The PDK used here is ASAP7 with modified .lib files: the timing, capacitance and power values were changed, while the .lef, .gds and wire RC files are unchanged. All results below are for the modified .lib, and differ from what the original PDK gives.

[src/rtl/ha_array_pkg.sv]
// Shared types and constants for the 8x8 ha_array partial-product interface.
package ha_array_pkg;

    localparam int unsigned NUM_ROWS  = 4;
    localparam int unsigned T_W       = 9;
    localparam int unsigned B_W       = 7;
    localparam int unsigned B_OFFSET  = 2;
    localparam int unsigned ROW_SHIFT = 2;
    localparam int unsigned PROD_W    = 16;
    localparam int unsigned ACC_W     = 17;
    localparam int unsigned CNT_W     = 2;

    typedef enum logic [1:0] {
        IDLE,
        ACCUM,
        DONE
    } state_e;

    typedef struct packed {
        logic [B_W-1:0] b;
        logic [T_W-1:0] t;
    } row_t;

endpackage

[src/rtl/ha_array_row_weight.sv]
// Combinational weight of one ha_array row: (t + (b << B_OFFSET)) << (ROW_SHIFT * idx).
module ha_array_row_weight
    import ha_array_pkg::*;
(
    input  logic [$bits(row_t)-1:0] row_i,
    input  logic [CNT_W-1:0]        idx_i,
    output logic [ACC_W-1:0]        weighted_o
);

    row_t             row;
    logic [ACC_W-1:0] row_val;

    always_comb begin
        row        = row_t'(row_i);
        row_val    = ACC_W'(row.t) + (ACC_W'(row.b) << B_OFFSET);
        weighted_o = row_val << (ROW_SHIFT * 32'(idx_i));
    end

endmodule

[src/rtl/unsigned_mul_8x8_ha_array_reducer.sv]
// Captures four ha_array row pairs and reduces them one row per cycle into a
// 16-bit product plus overflow flag, returned over a valid/ready stream.
module unsigned_mul_8x8_ha_array_reducer
    import ha_array_pkg::*;
(
    input  logic              clk,
    input  logic              rst_n,
    input  logic              in_valid,
    output logic              in_ready,
    input  logic [B_W-1:0]    ha_array_0_b,
    input  logic [T_W-1:0]    ha_array_0_t,
    input  logic [B_W-1:0]    ha_array_1_b,
    input  logic [T_W-1:0]    ha_array_1_t,
    input  logic [B_W-1:0]    ha_array_2_b,
    input  logic [T_W-1:0]    ha_array_2_t,
    input  logic [B_W-1:0]    ha_array_3_b,
    input  logic [T_W-1:0]    ha_array_3_t,
    output logic              out_valid,
    input  logic              out_ready,
    output logic [PROD_W-1:0] out_product,
    output logic              out_ovf
);

    state_e           state_q, state_d;
    logic [CNT_W-1:0] cnt_q, cnt_d;
    logic [ACC_W-1:0] acc_q, acc_d;
    row_t             rows_q [NUM_ROWS];
    row_t             rows_d [NUM_ROWS];
    row_t             in_rows [NUM_ROWS];
    logic [ACC_W-1:0] weighted;
    logic             capture;

    always_comb begin
        in_rows[0] = '{b: ha_array_0_b, t: ha_array_0_t};
        in_rows[1] = '{b: ha_array_1_b, t: ha_array_1_t};
        in_rows[2] = '{b: ha_array_2_b, t: ha_array_2_t};
        in_rows[3] = '{b: ha_array_3_b, t: ha_array_3_t};
    end

    ha_array_row_weight u_row_weight (
        .row_i      (rows_q[cnt_q]),
        .idx_i      (cnt_q),
        .weighted_o (weighted)
    );

    // rst_n gates in_ready so no capture is advertised while reset is held.
    assign in_ready    = rst_n && ((state_q == IDLE) || ((state_q == DONE) && out_ready));
    assign capture     = in_valid && in_ready;
    assign out_valid   = (state_q == DONE);
    assign out_product = acc_q[PROD_W-1:0];
    assign out_ovf     = acc_q[ACC_W-1];

    always_comb begin
        state_d = state_q;
        cnt_d   = cnt_q;
        acc_d   = acc_q;
        rows_d  = rows_q;
        unique case (state_q)
            IDLE: ;
            ACCUM: begin
                acc_d = acc_q + weighted;
                cnt_d = cnt_q + 1'b1;
                if (cnt_q == CNT_W'(NUM_ROWS - 1)) begin
                    state_d = DONE;
                end
            end
            DONE: begin
                if (out_ready) begin
                    state_d = IDLE;
                end
            end
            default: state_d = IDLE;
        endcase
        if (capture) begin
            rows_d  = in_rows;
            acc_d   = '0;
            cnt_d   = '0;
            state_d = ACCUM;
        end
    end

    always_ff @(posedge clk or negedge rst_n) begin
        if (!rst_n) begin
            state_q <= IDLE;
            cnt_q   <= '0;
            acc_q   <= '0;
            for (int unsigned i = 0; i < NUM_ROWS; i++) begin
                rows_q[i] <= '0;
            end
        end else begin
            state_q <= state_d;
            cnt_q   <= cnt_d;
            acc_q   <= acc_d;
            rows_q  <= rows_d;
        end
    end

endmodule
[config.mk]
export PLATFORM = asap7
export DESIGN_NAME = unsigned_mul_8x8_ha_array_reducer
export DESIGN_NICKNAME = d
export VERILOG_FILES = /design/src/rtl/ha_array_pkg.sv /design/src/rtl/ha_array_row_weight.sv /design/src/rtl/unsigned_mul_8x8_ha_array_reducer.sv
export SDC_FILE = /design/constraint.sdc
export NUM_CORES = 1
export LEC_CHECK = 0
export BC_NLDM_LIB_FILES = /design/modified/asap7sc7p5t_AO_RVT_FF_nldm_211120.lib /design/modified/asap7sc7p5t_INVBUF_RVT_FF_nldm_220122.lib /design/modified/asap7sc7p5t_OA_RVT_FF_nldm_211120.lib /design/modified/asap7sc7p5t_SIMPLE_RVT_FF_nldm_211120.lib /design/modified/asap7sc7p5t_SEQ_RVT_FF_nldm_220123.lib
export BUFFER_PORTS_ARGS = -buffer_cell BUFx2_ASAP7_75t_R
export CAP_MARGIN = 15
export CORE_ASPECT_RATIO = 0.7
export CORE_MARGIN = 1.2
export CORE_UTILIZATION = 50
export CORNER = BC
export DETAILED_ROUTE_END_ITERATION = 8
export PLACE_DENSITY = 0.83
export SLEW_MARGIN = 20
export SYNTH_ARGS = -nofsm -noshare
export SYNTH_HDL_FRONTEND = slang
export SYNTH_SLANG_ARGS = --single-unit
[constraint.sdc]
# times in ps, capacitances in fF
create_clock -name clk -period 1320 [get_ports clk]
set_input_delay 132 -clock clk [delete_from_list [all_inputs] [get_ports clk]]
set_output_delay 132 -clock clk [all_outputs]
set_load 1 [all_outputs]
[asap7_excerpts/config.mk]
# Excerpt of asap7/config.mk
# The design's config.mk overrides what is set with ?=.
export DONT_USE_CELLS          = *x1p*_ASAP7* *xp*_ASAP7*
export DONT_USE_CELLS          += SDF* ICG*
export MIN_ROUTING_LAYER       ?= M2
export MIN_CLK_ROUTING_LAYER   ?= M4
export MAX_ROUTING_LAYER       ?= M7
[asap7_excerpts/tech.lef]
# Excerpt of asap7/lef/asap7_tech_1x_201209.lef
LAYER M1
  TYPE ROUTING ;
  DIRECTION VERTICAL ;
  PITCH 0.036 ;
  WIDTH 0.018 ;
END M1
LAYER M2
  TYPE ROUTING ;
  DIRECTION HORIZONTAL ;
  WIDTH 0.018 ;
  PITCH 0.045 0.036 ;
END M2
LAYER M3
  TYPE ROUTING ;
  DIRECTION VERTICAL ;
  PITCH 0.036 ;
  WIDTH 0.018 ;
END M3
LAYER M4
  TYPE ROUTING ;
  DIRECTION HORIZONTAL ;
  PITCH 0.048 ;
  WIDTH 0.024 ;
END M4
LAYER M5
  TYPE ROUTING ;
  DIRECTION VERTICAL ;
  PITCH 0.048 ;
  WIDTH 0.024 ;
END M5
LAYER M6
  TYPE ROUTING ;
  DIRECTION HORIZONTAL ;
  PITCH 0.064 ;
  WIDTH 0.032 ;
END M6
LAYER M7
  TYPE ROUTING ;
  DIRECTION VERTICAL ;
  PITCH 0.064 ;
  WIDTH 0.032 ;
  TYPE ROUTING ;
  DIRECTION VERTICAL ;
END M7
# Excerpt of asap7/lef/asap7sc7p5t_28_R_1x_220121a.lef
SITE asap7sc7p5t
  CLASS CORE ;
  SIZE 0.054 BY 0.270 ;
END asap7sc7p5t
[asap7_excerpts/setRC.tcl]
# Excerpt of asap7/setRC.tcl
# Resistance in kohm and capacitance in fF, per um of wire. Final timing uses extracted values instead.
set_layer_rc -layer M2 -resistance 4.62311E-02 -capacitance 1.84542E-01
set_layer_rc -layer M3 -resistance 3.63251E-02 -capacitance 1.53955E-01
set_layer_rc -layer M4 -resistance 2.03083E-02 -capacitance 1.89434E-01
set_layer_rc -layer M5 -resistance 1.93005E-02 -capacitance 1.71593E-01
set_layer_rc -layer M6 -resistance 1.18619E-02 -capacitance 1.76146E-01
set_layer_rc -layer M7 -resistance 1.25311E-02 -capacitance 1.47030E-01
set_wire_rc -signal -resistance 3.23151E-02 -capacitance 1.73323E-01
set_wire_rc -clock -resistance 5.13971E-02 -capacitance 1.44549E-01
[asap7_excerpts/modified/cells.lib]
/* modified .lib: these are not the original PDK's values */
/* Excerpt of the modified library that the flow read. Cells: for some kinds of gate, the type with
   the most total area after synthesis. It also covers part of the worst setup path after layout.
   Some of that path's arcs have their delay table, with only the index points near the path's slews
   and loads. Where several tables fit an arc's edges, the slowest sets its delay; tables that set
   no delay on this path are left out. The other tables are samples, cut to their first index
   points. Units and nominal conditions, the same in each file, are given once. Other cells,
   attributes and tables are omitted. */
/* /design/modified/asap7sc7p5t_AO_RVT_FF_nldm_211120.lib (modified) */
library (asap7sc7p5t_AO_RVT_FF_nldm_211120) {
  delay_model : table_lookup;
  capacitive_load_unit (1,ff);
  leakage_power_unit : "1pW";
  time_unit : "1ps";
  voltage_unit : "1V";
  nom_voltage : 0.77;
  lu_table_template (delay_template_7x7_x1) {
    variable_1 : input_net_transition;
    variable_2 : total_output_net_capacitance;
  }
  power_lut_template (power_template_7x7_x1) {
    variable_1 : input_transition_time;
    variable_2 : total_output_net_capacitance;
  }
  cell (AO21x1_ASAP7_75t_R) {
    area : 0.08748;
    leakage_power () {
      value : 237.844;
    }
    pin (Y) {
      direction : output;
      function : "(A1 * A2) + (B)";
      internal_power () {
        related_pin : "B";
        when : "(!A1 * !A2)";
        rise_power (power_template_7x7_x1) {
          index_1 ("5, 10");
          index_2 ("0.72, 1.44, 2.88");
          values ( \
            "0.0710009, 0.0743411, 0.0772378", \
            "0.0675917, 0.0703403, 0.0733385" \
          );
        }
      }
    }
    pin (A1) {
      direction : input;
      capacitance : 0.626208;
    }
    pin (A2) {
      direction : input;
      capacitance : 0.640515;
    }
    pin (B) {
      direction : input;
      capacitance : 0.640808;
    }
  }
  cell (AO32x1_ASAP7_75t_R) {
    area : 0.11664;
    pin (Y) {
      direction : output;
      function : "(A1 * A2 * A3) + (B1 * B2)";
      timing () {
        related_pin : "B1";
        timing_sense : positive_unate;
        timing_type : combinational;
        when : "(A1 * A2 * !A3 * B2)";
        cell_fall (delay_template_7x7_x1) {
          index_1 ("10, 20");
          index_2 ("0.72, 1.44, 2.88, 5.76");
          values ( \
            "37.3856, 41.6207, 48.6648, 61.1131", \
            "42.7055, 46.9357, 53.9939, 66.4305" \
          );
        }
      }
    }
    pin (A1) {
      direction : input;
      capacitance : 0.561492;
    }
    pin (A2) {
      direction : input;
      capacitance : 0.474434;
    }
    pin (A3) {
      direction : input;
      capacitance : 0.522622;
    }
    pin (B1) {
      direction : input;
      capacitance : 0.490768;
    }
    pin (B2) {
      direction : input;
      capacitance : 0.44752;
    }
  }
}
/* /design/modified/asap7sc7p5t_INVBUF_RVT_FF_nldm_220122.lib (modified) */
library (asap7sc7p5t_INVBUF_RVT_FF_nldm_211120) {
  lu_table_template (delay_template_7x7_x1) {
    variable_1 : input_net_transition;
    variable_2 : total_output_net_capacitance;
  }
  cell (BUFx2_ASAP7_75t_R) {
    area : 0.0729;
    leakage_power () {
      value : 126.119;
    }
    pin (Y) {
      direction : output;
      function : "A";
      timing () {
        related_pin : "A";
        timing_sense : positive_unate;
        timing_type : combinational;
        cell_rise (delay_template_7x7_x1) {
          index_1 ("5, 10, 20");
          index_2 ("1.44, 2.88");
          values ( \
            "24.2544, 28.6256", \
            "27.1687, 31.5288", \
            "32.3336, 36.6664" \
          );
        }
      }
    }
    pin (A) {
      direction : input;
      capacitance : 0.600124;
    }
  }
  cell (INVx1_ASAP7_75t_R) {
    area : 0.04374;
    leakage_power () {
      value : 81.8667;
    }
    pin (Y) {
      direction : output;
      function : "!A";
      timing () {
        related_pin : "A";
        timing_sense : negative_unate;
        timing_type : combinational;
        cell_rise (delay_template_7x7_x1) {
          index_1 ("40, 80");
          index_2 ("1.44, 2.88, 5.76");
          values ( \
            "25.2334, 35.1627, 50.1981", \
            "34.0959, 47.332, 67.5734" \
          );
        }
      }
    }
    pin (A) {
      direction : input;
      capacitance : 0.670042;
    }
  }
}
/* /design/modified/asap7sc7p5t_OA_RVT_FF_nldm_211120.lib (modified) */
library (asap7sc7p5t_OA_RVT_FF_nldm_211120) {
  lu_table_template (delay_template_7x7_x1) {
    variable_1 : input_net_transition;
    variable_2 : total_output_net_capacitance;
  }
  cell (OA211x2_ASAP7_75t_R) {
    area : 0.11664;
    pin (Y) {
      direction : output;
      function : "(A1 * B * C) + (A2 * B * C)";
      timing () {
        related_pin : "B";
        timing_sense : positive_unate;
        timing_type : combinational;
        when : "(A1 * !A2 * C)";
        cell_rise (delay_template_7x7_x1) {
          index_1 ("40, 80, 160");
          index_2 ("1.44, 2.88, 5.76");
          values ( \
            "43.1632, 47.8866, 55.7722", \
            "50.8122, 55.6932, 63.6704", \
            "59.2665, 64.5007, 72.7423" \
          );
        }
      }
    }
    pin (A1) {
      direction : input;
      capacitance : 0.671046;
    }
    pin (A2) {
      direction : input;
      capacitance : 0.70732;
    }
    pin (B) {
      direction : input;
      capacitance : 0.541901;
    }
    pin (C) {
      direction : input;
      capacitance : 0.554604;
    }
  }
  cell (OAI21x1_ASAP7_75t_R) {
    area : 0.11664;
    leakage_power () {
      value : 225.274;
    }
    pin (Y) {
      direction : output;
      function : "(!A1 * !A2) + (!B)";
    }
    pin (A1) {
      direction : input;
      capacitance : 1.53662;
    }
    pin (A2) {
      direction : input;
      capacitance : 1.33786;
    }
    pin (B) {
      direction : input;
      capacitance : 1.70982;
    }
  }
}
/* /design/modified/asap7sc7p5t_SIMPLE_RVT_FF_nldm_211120.lib (modified) */
library (asap7sc7p5t_SIMPLE_RVT_FF_nldm_250407) {
  lu_table_template (delay_template_7x7) {
    variable_1 : input_net_transition;
    variable_2 : total_output_net_capacitance;
  }
  power_lut_template (power_template_7x7) {
    variable_1 : input_transition_time;
    variable_2 : total_output_net_capacitance;
  }
  cell (AND2x2_ASAP7_75t_R) {
    area : 0.08748;
    cell_leakage_power : 238.527;
    leakage_power () {
      value : 238.527;
    }
    pin (Y) {
      direction : output;
      function : "(A * B)";
    }
    pin (A) {
      direction : input;
      capacitance : 0.627735;
    }
    pin (B) {
      direction : input;
      capacitance : 0.640482;
    }
  }
  cell (AND3x1_ASAP7_75t_R) {
    area : 0.08748;
    pin (Y) {
      direction : output;
      function : "(A * B * C)";
      timing () {
        related_pin : "B";
        timing_sense : positive_unate;
        timing_type : combinational;
        cell_fall (delay_template_7x7) {
          index_1 ("20, 40");
          index_2 ("0.72, 1.44, 2.88");
          values ( \
            "26.9921, 30.509, 36.8362", \
            "33.509, 37.1555, 43.5737" \
          );
        }
      }
    }
    pin (A) {
      direction : input;
      capacitance : 0.725187;
    }
    pin (B) {
      direction : input;
      capacitance : 0.679816;
    }
    pin (C) {
      direction : input;
      capacitance : 0.716413;
    }
  }
  cell (FAx1_ASAP7_75t_R) {
    area : 0.20412;
    pin (CON) {
      direction : output;
      function : "(!A * !B) + (!A * !CI) + (!B * !CI)";
    }
    pin (SN) {
      direction : output;
      function : "(A * B * !CI) + (A * !B * CI) + (!A * B * CI) + (!A * !B * !CI)";
      timing () {
        related_pin : "CON";
        timing_sense : negative_unate;
        timing_type : combinational_fall;
        when : "(A * B * !CI)";
        cell_fall (delay_template_7x7) {
          index_1 ("80, 160");
          index_2 ("2.88, 5.76");
          values ( \
            "57.8892, 82.9361", \
            "73.5729, 107.225" \
          );
        }
      }
    }
    pin (A) {
      direction : input;
      capacitance : 2.41107;
    }
    pin (B) {
      direction : input;
      capacitance : 2.64554;
    }
    pin (CI) {
      direction : input;
      capacitance : 1.94852;
    }
  }
  cell (MAJx2_ASAP7_75t_R) {
    area : 0.13122;
    cell_leakage_power : 256.823;
    leakage_power () {
      value : 256.823;
    }
    pin (Y) {
      direction : output;
      function : "(A * B) + (A * C) + (B * C)";
    }
    pin (A) {
      direction : input;
      capacitance : 0.778905;
    }
    pin (B) {
      direction : input;
      capacitance : 1.47583;
    }
    pin (C) {
      direction : input;
      capacitance : 1.27093;
    }
  }
  cell (NAND2x1_ASAP7_75t_R) {
    area : 0.08748;
    cell_leakage_power : 148.236;
    leakage_power () {
      value : 148.236;
    }
    pin (Y) {
      direction : output;
      function : "(!A) + (!B)";
      timing () {
        related_pin : "B";
        timing_sense : negative_unate;
        timing_type : combinational;
        cell_rise (delay_template_7x7) {
          index_1 ("80, 160, 320");
          index_2 ("1.44, 2.88");
          values ( \
            "33.681, 44.7989", \
            "46.7981, 61.6044", \
            "67.6834, 86.9115" \
          );
        }
      }
    }
    pin (A) {
      direction : input;
      capacitance : 1.18688;
    }
    pin (B) {
      direction : input;
      capacitance : 1.1886;
    }
  }
  cell (NOR2x1_ASAP7_75t_R) {
    area : 0.08748;
    cell_leakage_power : 87.1585;
    leakage_power () {
      value : 87.1585;
    }
    pin (Y) {
      direction : output;
      function : "(!A * !B)";
      timing () {
        related_pin : "A";
        timing_sense : negative_unate;
        timing_type : combinational;
        cell_rise (delay_template_7x7) {
          index_1 ("5, 10, 20");
          index_2 ("0.72, 1.44, 2.88");
          values ( \
            "6.93307, 8.86336, 12.6387", \
            "8.1784, 10.1703, 13.9646", \
            "9.78279, 12.1577, 16.3737" \
          );
        }
      }
      internal_power () {
        related_pin : "B";
        rise_power (power_template_7x7) {
          index_1 ("5, 10");
          index_2 ("0.72, 1.44, 2.88");
          values ( \
            "0.372977, 0.381597, 0.388529", \
            "0.363394, 0.370542, 0.379962" \
          );
        }
      }
    }
    pin (A) {
      direction : input;
      capacitance : 0.969602;
    }
    pin (B) {
      direction : input;
      capacitance : 0.982729;
    }
  }
  cell (OR3x1_ASAP7_75t_R) {
    area : 0.08748;
    cell_leakage_power : 144.885;
    leakage_power () {
      value : 144.885;
    }
    pin (Y) {
      direction : output;
      function : "(A) + (B) + (C)";
    }
    pin (A) {
      direction : input;
      capacitance : 0.647158;
    }
    pin (B) {
      direction : input;
      capacitance : 0.607055;
    }
    pin (C) {
      direction : input;
      capacitance : 0.639805;
    }
  }
  cell (OR4x1_ASAP7_75t_R) {
    area : 0.10206;
    pin (Y) {
      direction : output;
      function : "(A) + (B) + (C) + (D)";
      timing () {
        related_pin : "D";
        timing_sense : positive_unate;
        timing_type : combinational;
        cell_fall (delay_template_7x7) {
          index_1 ("20, 40");
          index_2 ("1.44, 2.88");
          values ( \
            "40.7806, 47.034", \
            "44.0229, 50.3664" \
          );
        }
      }
    }
    pin (A) {
      direction : input;
      capacitance : 0.650361;
    }
    pin (B) {
      direction : input;
      capacitance : 0.607509;
    }
    pin (C) {
      direction : input;
      capacitance : 0.606211;
    }
    pin (D) {
      direction : input;
      capacitance : 0.624139;
    }
  }
  cell (TIEHIx1_ASAP7_75t_R) {
    area : 0.04374;
    cell_leakage_power : 1.11565;
    leakage_power () {
      value : 1.11565;
    }
    pin (H) {
      direction : output;
      function : "1";
    }
  }
  cell (XNOR2x2_ASAP7_75t_R) {
    area : 0.16038;
    cell_leakage_power : 333.428;
    leakage_power () {
      value : 333.428;
    }
    pin (Y) {
      direction : output;
      function : "(A * B) + (!A * !B)";
      timing () {
        related_pin : "A";
        timing_sense : non_unate;
        timing_type : combinational;
        cell_rise (delay_template_7x7) {
          index_1 ("5, 10");
          index_2 ("1.44, 2.88");
          values ( \
            "33.5912, 37.2644", \
            "35.4629, 39.1449" \
          );
        }
      }
    }
    pin (A) {
      direction : input;
      capacitance : 1.17964;
    }
    pin (B) {
      direction : input;
      capacitance : 1.10563;
    }
  }
}
/* /design/modified/asap7sc7p5t_SEQ_RVT_FF_nldm_220123.lib (modified) */
library (asap7sc7p5t_SEQ_RVT_FF_nldm_220123) {
  lu_table_template (delay_template_7x7) {
    variable_1 : input_net_transition;
    variable_2 : total_output_net_capacitance;
  }
  power_lut_template (passive_power_template_7x1) {
    variable_1 : input_transition_time;
  }
  cell (DFFASRHQNx1_ASAP7_75t_R) {
    area : 0.37908;
    leakage_power () {
      value : 287.913;
    }
    pin (QN) {
      direction : output;
      function : "IQN";
      timing () {
        related_pin : "CLK";
        timing_sense : non_unate;
        timing_type : rising_edge;
        cell_fall (delay_template_7x7) {
          index_1 ("10, 20, 40, 80");
          index_2 ("11.52, 23.04");
          values ( \
            "138.105, 190.198", \
            "143.374, 195.456", \
            "151.185, 203.331", \
            "161.57, 213.747" \
          );
        }
      }
    }
    pin (CLK) {
      direction : input;
      capacitance : 0.553467;
      internal_power () {
        when : "(!D * !RESETN * !SETN * !QN)";
        rise_power (passive_power_template_7x1) {
          index_1 ("5, 10");
          values ( \
            "0.324465, 0.31977" \
          );
        }
      }
    }
    pin (D) {
      direction : input;
      capacitance : 0.685772;
    }
    pin (RESETN) {
      direction : input;
      capacitance : 0.8832;
    }
    pin (SETN) {
      direction : input;
      capacitance : 1.28091;
    }
    ff (IQN,IQNN) {
      clear : "!SETN";
      clocked_on : "CLK";
      next_state : "!D";
      preset : "!RESETN";
    }
  }
}
# results with the modified .lib
# ---- Word level (Yosys, flattened, before mapping)
# Index checks and enable logic that the tools add are counted.
dict set report totals {
  reg_bits 85
  in_bits 68
  out_inout_bits 19
  wordCells 41
}
dict set report op_classes {
  addsub 3
  order_cmp 1
  n_eq_ne 6
  n_shift 1
  mux 11
  n_bitwise 1
  reduce_logical 7
}
# cell n
set op_table {}
lappend op_table {{17-bit 2-to-1 mux} 2}
lappend op_table {{16-bit binary-select mux with 2-bit select} 1}
lappend op_table {{16-bit 2-to-1 mux} 2}
lappend op_table {{17-bit adder} 1}
lappend op_table {{17-bit by 3-bit left shift with 17-bit output} 1}
lappend op_table {{9-bit by 9-bit adder with 10-bit output} 1}
lappend op_table {{2-bit 2-to-1 mux} 5}
lappend op_table {{2-bit one-hot mux with 3 select lines} 1}
lappend op_table {{2-bit equality test, second input constant} 2}
lappend op_table {{3-bit greater-or-equal comparator, second input constant} 1}
lappend op_table {{1-bit logical AND} 3}
lappend op_table {{3-bit by 1-bit inequality test with 1-bit output, second input constant} 1}
lappend op_table {{3-bit inequality test, second input constant} 1}
lappend op_table {{2-bit inverter with 3-bit output} 1}
lappend op_table {{3-bit AND reduction} 1}
lappend op_table {{2-bit by 1-bit adder with 2-bit output, second input constant} 1}
lappend op_table {{2-bit by 1-bit equality test with 1-bit output, second input constant} 1}
lappend op_table {{2-bit logical NOT} 1}
lappend op_table {{2-bit inequality test, second input constant} 1}
lappend op_table {{2-bit nonzero test} 1}
lappend op_table {{1-bit logical OR} 1}

# ---- Depth between registers and ports, before layout
dict set report depth {
  ltp_word 9
  depth_mapped 23
}

# ---- Hierarchy
# Synthesis repeated with hierarchy kept, for this count alone.
dict set report unflattened {
  cells_unflattened 651
  hier_area_um2 88.748
}
# module instances cells_each area_per_inst_um2
set by_module_without_submodules {}
lappend by_module_without_submodules {unsigned_mul_8x8_ha_array_reducer 1 549 77.245}
lappend by_module_without_submodules {ha_array_row_weight 1 102 11.504}

# ---- Least setup slack after synthesis
# OpenSTA, ideal clock, no wires.
dict set report synth_timing {
  kind {register to register}
  startpoint {register cnt_q[0]}
  endpoint {register acc_q[14]}
  setup_time_ps 31.8
  arrival_ps 975.1
  setup_slack_ps 313.2
  path_stages_with_launch 22
  synth_period_minus_slack_ps 1006.8
  path_cell_list {DFFASRHQNx1 -> INVx2 -> BUFx2 -> AO211x2 -> AOI22x1 -> FAx1 -> NAND2x1 -> OA211x2 -> FAx1 -> INVx1 -> OA211x2 -> INVx1 -> AO32x1 -> AND2x2 -> AO21x1 -> AO221x1 -> AO21x1 -> OR5x1 -> AND3x2 -> AND3x1 -> OR4x1 -> NAND3x1}
}
dict set report synth_between {
  elab_chain_len 9
}
# element line
set synth_rtl {}
lappend synth_rtl {{from (decl)} unsigned_mul_8x8_ha_array_reducer.sv:25} ;# logic [CNT_W-1:0] cnt_q, cnt_d;
lappend synth_rtl {{from (signal assigned)} unsigned_mul_8x8_ha_array_reducer.sv:92} ;# cnt_q <= cnt_d;
lappend synth_rtl {{2-bit inverter with 3-bit output (implied by the code)} unsigned_mul_8x8_ha_array_reducer.sv:41} ;# .row_i (rows_q[cnt_q]),
lappend synth_rtl {{16-bit binary-select mux with 2-bit select} unsigned_mul_8x8_ha_array_reducer.sv:41}
lappend synth_rtl {{16-bit 2-to-1 mux (implied by the code) (2 in a row)} unsigned_mul_8x8_ha_array_reducer.sv:41}
lappend synth_rtl {{9-bit by 9-bit adder with 10-bit output} ha_array_row_weight.sv:15} ;# row_val = ACC_W'(row.t) + (ACC_W'(row.b) << B_OFFSET);
lappend synth_rtl {{17-bit by 3-bit left shift with 17-bit output *} ha_array_row_weight.sv:16} ;# weighted_o = row_val << (ROW_SHIFT * 32'(idx_i));
lappend synth_rtl {{17-bit adder *} unsigned_mul_8x8_ha_array_reducer.sv:61} ;# acc_d = acc_q + weighted;
lappend synth_rtl {{17-bit 2-to-1 mux *} unsigned_mul_8x8_ha_array_reducer.sv:58} ;# unique case (state_q)
lappend synth_rtl {{17-bit 2-to-1 mux *} unsigned_mul_8x8_ha_array_reducer.sv:74} ;# if (capture) begin
lappend synth_rtl {{to (signal assigned)} unsigned_mul_8x8_ha_array_reducer.sv:86} ;# acc_q <= '0;
lappend synth_rtl {{to (signal assigned)} unsigned_mul_8x8_ha_array_reducer.sv:93} ;# acc_q <= acc_d;
lappend synth_rtl {{to (decl)} unsigned_mul_8x8_ha_array_reducer.sv:26} ;# logic [ACC_W-1:0] acc_q, acc_d;
# Mark *: on every way between the ends. The rest lies on a longest branch, timed or not. The select of a mux whose other input is x is not followed.
# A chain may end at the register's enable or synchronous reset.

# ---- Worst setup path after layout
dict set report layout_timing {
  startpoint {register cnt_q[1]}
  endpoint {register acc_q[14]}
}
# The elaborated chain is that of the path after synthesis.

# ---- Use of the excerpt's cells after synthesis
# cell_type n total_area_um2
set synth_cells_by_type {}
lappend synth_cells_by_type {DFFASRHQNx1 85 32.222}
lappend synth_cells_by_type {AO21x1 88 7.698}
lappend synth_cells_by_type {NOR2x1 71 6.211}
lappend synth_cells_by_type {AND2x2 47 4.112}
lappend synth_cells_by_type {OR3x1 28 2.449}
lappend synth_cells_by_type {NAND2x1 26 2.274}
lappend synth_cells_by_type {BUFx2 31 2.260}
lappend synth_cells_by_type {XNOR2x2 14 2.245}
lappend synth_cells_by_type {OAI21x1 16 1.866}
lappend synth_cells_by_type {AND3x1 20 1.750}
lappend synth_cells_by_type {OA211x2 14 1.633}
lappend synth_cells_by_type {INVx1 31 1.356}
lappend synth_cells_by_type {MAJx2 8 1.050}
lappend synth_cells_by_type {FAx1 5 1.021}
lappend synth_cells_by_type {OR4x1 7 0.714}
lappend synth_cells_by_type {AO32x1 3 0.350}
lappend synth_cells_by_type {TIEHIx1 1 0.044}
lappend synth_cells_by_type {{other types (35)} 170 25.559}
lappend synth_cells_by_type {total 665 94.814}

# ---- Slew, load and delay along the final worst setup path
# Loads are pin plus wire capacitance. Wire resistance can move a delay away from a plain table lookup.
dict set report layout_path_start {
  kind {register to register}
  launch_clk_at_ps 100.4
}
# cell_type pins edge_in_out wire_delay_in_ps input_slew_ps output_load_fF cell_delay_ps
set layout_path_arcs {}
lappend layout_path_arcs {DFFASRHQNx1 CLK->QN rise->fall 0.0 39.5 13.03 157.1}
lappend layout_path_arcs {INVx4 A->Y fall->rise 1.6 145.5 36.40 106.6}
lappend layout_path_arcs {AO211x2 C->Y rise->rise 3.2 153.7 3.60 74.4}
lappend layout_path_arcs {AOI22x1 B2->Y rise->fall 0.2 31.3 3.60 35.3}
lappend layout_path_arcs {FAx1 CI->CON fall->rise 0.3 47.8 3.21 73.8}
lappend layout_path_arcs {FAx1 CON->SN rise->fall 0.0 105.5 3.36 67.3}
lappend layout_path_arcs {NAND2x1 B->Y fall->rise 0.5 131.1 1.60 43.5}
lappend layout_path_arcs {OA211x2 B->Y rise->rise 0.1 57.9 2.75 50.8}
lappend layout_path_arcs {FAx1 B->CON rise->fall 0.2 28.7 2.93 52.5}
lappend layout_path_arcs {INVx1 A->Y fall->rise 0.4 79.8 2.60 44.6}
lappend layout_path_arcs {OA211x2 B->Y rise->rise 0.1 55.4 0.71 43.7}
lappend layout_path_arcs {INVx1 A->Y rise->fall 0.0 19.9 0.56 11.2}
lappend layout_path_arcs {AO32x1 B1->Y fall->fall 0.0 12.6 1.63 43.8}
lappend layout_path_arcs {AND2x2 A->Y fall->fall 0.2 26.6 2.29 40.6}
lappend layout_path_arcs {AO21x1 B->Y fall->fall 0.2 17.5 0.54 29.5}
lappend layout_path_arcs {AO221x1 A2->Y fall->fall 0.0 11.9 2.41 47.9}
lappend layout_path_arcs {AO21x1 A1->Y fall->fall 0.3 31.4 1.92 42.1}
lappend layout_path_arcs {OR5x1 D->Y fall->fall 0.2 23.4 0.83 46.0}
lappend layout_path_arcs {AND3x2 B->Y fall->fall 0.1 15.8 3.49 33.3}
lappend layout_path_arcs {AND3x1 B->Y fall->fall 0.9 21.8 2.10 34.0}
lappend layout_path_arcs {OR4x1 D->Y fall->fall 0.1 23.5 1.62 42.1}
lappend layout_path_arcs {NAND3x1 B->Y fall->rise 0.1 20.5 0.95 21.5}
dict set report layout_path_end {
  arrival_ps 1251.0
  t_required_ps 1398.6
  setup_slack_ps 147.6
}

# results with the modified .lib
==> key figures <==
Floorplan
  • Die area: 263 um2
  • Initial Utilization: 50.9%
  • Core area: 186 um2
  • Row cnt: 42
  • IO Pins: 87
  • Die width: 18.9 um
  • Die height: 13.9 um

Yosys
  • Yosys reg bits: 85
  • Adder-cell share of the synthesized area: 2.18%
  • Mean post-synth cell area: 0.143 um2
  • Main combinational cell family by area after synthesis: compound AO/OA/AOI/OAI gates
  • Compound-Gate Fraction of Synth Area: 32.0%
  • Area contributors post-synth: DFFASRHQNx1 (34%), AO21x1 (8.1%), AO211x2 (6.9%), NOR2x1 (6.6%), AND2x2 (4.3%)
  • Synth warn: 1
  • Area of the mapped netlist: 94.8 um2
  • Area share of the largest cell type after synthesis: 34.0%
  • Synth cell types: 52
  • Post-Syn Instances: 665
  • Largest area contributor in the netlist: DFFASRHQNx1
  • Post-synthesis sequential area ratio: 34.0%
  • Simple-gate share of the synthesized area: 23.3%
  • XOR/XNOR Fraction of Synth Area: 3.23%

Job
  • Max-Cap Viols: 0

Clock network
  • Latest clock arrival within the worst-skew pair: 102 ps
  • Root Driver: BUFx4
  • Clk sinks: 85
  • CTS tree: built
  • Setup Buffers After CTS: 0
  • Num CTS Buffers: 9
  • Post-CTS Resized: 0
  • CTS H-Tree Depth: 3
  • Worst-path clk slew: 43 ps
  • CTS Hold Bufs: 0
  • CTS Buffer Depth: 2

STA
  • Highest clock rate: 0.853 GHz
  • Minimum clock period: 1172 ps
  • RSZ-0062 raised after global routing: false
  • Setup TNS: 0 ps
  • Rel. slew slack: 35.6%
  • Fin. max-slew vios: 0
  • Final hold violation count: 0
  • Final setup viols: 0
  • Worst-Margin Slew: 206 ps
  • Final period util: 88.8%
  • Max Clock Skew: 7.47 ps

Place
  • Post-DP HPWL: 1.51 mm
  • Placed inst area: 104 um2
  • Port Buffer Count: 86
  • Gpl congestion: 0.581

Route
  • Avg Vias per Cell: 7.68
  • WL per Instance: 2.20 um
  • Remaining antenna violation count after routing: 0
  • 1st-iter DRT viols: 235
  • Vias: 6910
  • # DRC: 0
  • Router iterations before antenna repair: 4
  • Routed wire length: 1.98 mm

Cells and area
  • Share of cells above drive strength 1: 33.9%
  • Area growth, synth to finish: 12.7%
  • Antenna diodes: 0
  • Final instance area: 107 um2
  • Nets: 884
  • Fillers: 990
  • Commonest non-fill, non-tap cell in the layout: AO21x1
  • Most frequent cells in the layout: AO21x1 (88), BUFx2 (86), DFFASRHQNx1 (85), TIEHIx1 (85), NOR2x1 (71)

Critical path
  • Crit end category: flip-flop
  • Worst setup path start: cnt_q[1]
  • CP Launch Type: flip-flop
  • Crit path DAT: 1251 ps
  • R2r setup slk: 148 ps
  • CP Max Fanout: 35
  • R2r startpoint: cnt_q[1]
  • CP Class: flip-flop to flip-flop
  • Worst path required time: 1399 ps

Global routing
  • GRT Overall Usage: 9.13%
  • Vias in the first global route: 6194
  • GRT overflow: 0
  • Largest net degree at the start of global routing: 93
  • First-pass GRT wire length: 3.14 mm

Status
  • Outcome: complete, no violations

Hold path
  • Hold WC Path Type: primary input to asynchronous set/reset pin
==> cells in the mapped netlist, drive strengths merged <==
library cell	count
AND3	21
OAI22	1
AO222	3
NOR2	71
INV	33
AOI21	14
MAJ	8
AO22	6
NOR3	2
DFFASRHQN	85
XNOR2	15
AND5	3
XOR2	4
AO31	1
OA222	2
AO32	3
NAND3	3
BUF	42
OA21	11
OR4	8
OA211	14
AO21	90
AO221	6
OA22	3
AND2	47
OR2	17
AOI22	6
TIEHI	1
NAND2	27
OA33	1
OAI21	16
AOI211	22
AO211	28
OR3	28
OA31	4
FA	5
AND4	11
OR5	2
AOI221	1
==> worst paths after layout <==
path | to | cells after the start
min in group clk | rows_q[54] | 2
worst max register to register | acc_q[14] | 20
max in group asynchronous | rows_q[46] | 2
worst min-delay path | acc_q[12] | 1
worst max-delay path | acc_q[14] | 20
worst min register to register | acc_q[3] | 2
==> stage by stage <==
step	util, %	instances	hold slack [ps]	worst slack, ps
6_report	57.4	900	31.9	148
5_1_grt	57.4	900	30.0	120
4_1_cts	57.3	898	34.8	160
3_5_place_dp	56.0	882	84.1	171
3_3_place_gp	56.0	882	82.8	198
2_1_floorplan	-	749	81.3	313
==> routing by layer <==
metal,GRT usage [%],wire (um),up-vias,part of all wire [%]
M7,0,0,-,0
M6,0,0,0,0
M5,1.72,43,0,2.2
M4,3.01,239,50,12
M3,15.3,823,503,42
M2,25.0,873,3770,44
M1,-,-,2587,-
==> cell families (layout without fill, tap and decap cells) <==
logic type / after synthesis / after routing
buffers and inverters: 75 / 142
adders and majority gates: 13 / 13
xor gates and xnor gates: 19 / 19
and+or+nand+nor: 240 / 240
other: 1 / 85
DFF: 85 / 85
AOI/OAI and AO/OA: 232 / 232
==> critical path, cell delays in order, from the launching register on <==
cell	delay, ps
DFFASRHQNx1	157
INVx4	107
AO211x2	74
AOI22x1	35
FAx1	141
NAND2x1	44
OA211x2	51
FAx1	52
INVx1	45
OA211x2	44
INVx1	11
AO32x1	44
AND2x2	41
AO21x1	29
AO221x1	48
AO21x1	42
OR5x1	46
AND3x2	33
AND3x1	34
OR4x1	42
NAND3x1	22
==> sequential cells by signal, summed over array words and instances, names as in the netlist <==
signal   cells
state_q      2
rows_q      64
acc_q       17
cnt_q        2
==> area by class of cell <==
type / instances / area (um2) / share of cell area (%)
Tap cell: 84 / 2.45 / 2.29
Timing Repair Buffer: 93 / 7.03 / 6.58
Clock buffer: 12 / 1.87 / 1.75
Clock inverter: 4 / 0.408 / 0.382
Inverter: 33 / 1.53 / 1.43
Sequential cell: 85 / 32.2 / 30.2
Multi-Input combinational cell: 504 / 57.6 / 53.9
Tie cell: 85 / 3.72 / 3.48
Power is not shown: default switching activity piles up to over one toggle a cycle in this logic, so the estimate is an artifact.
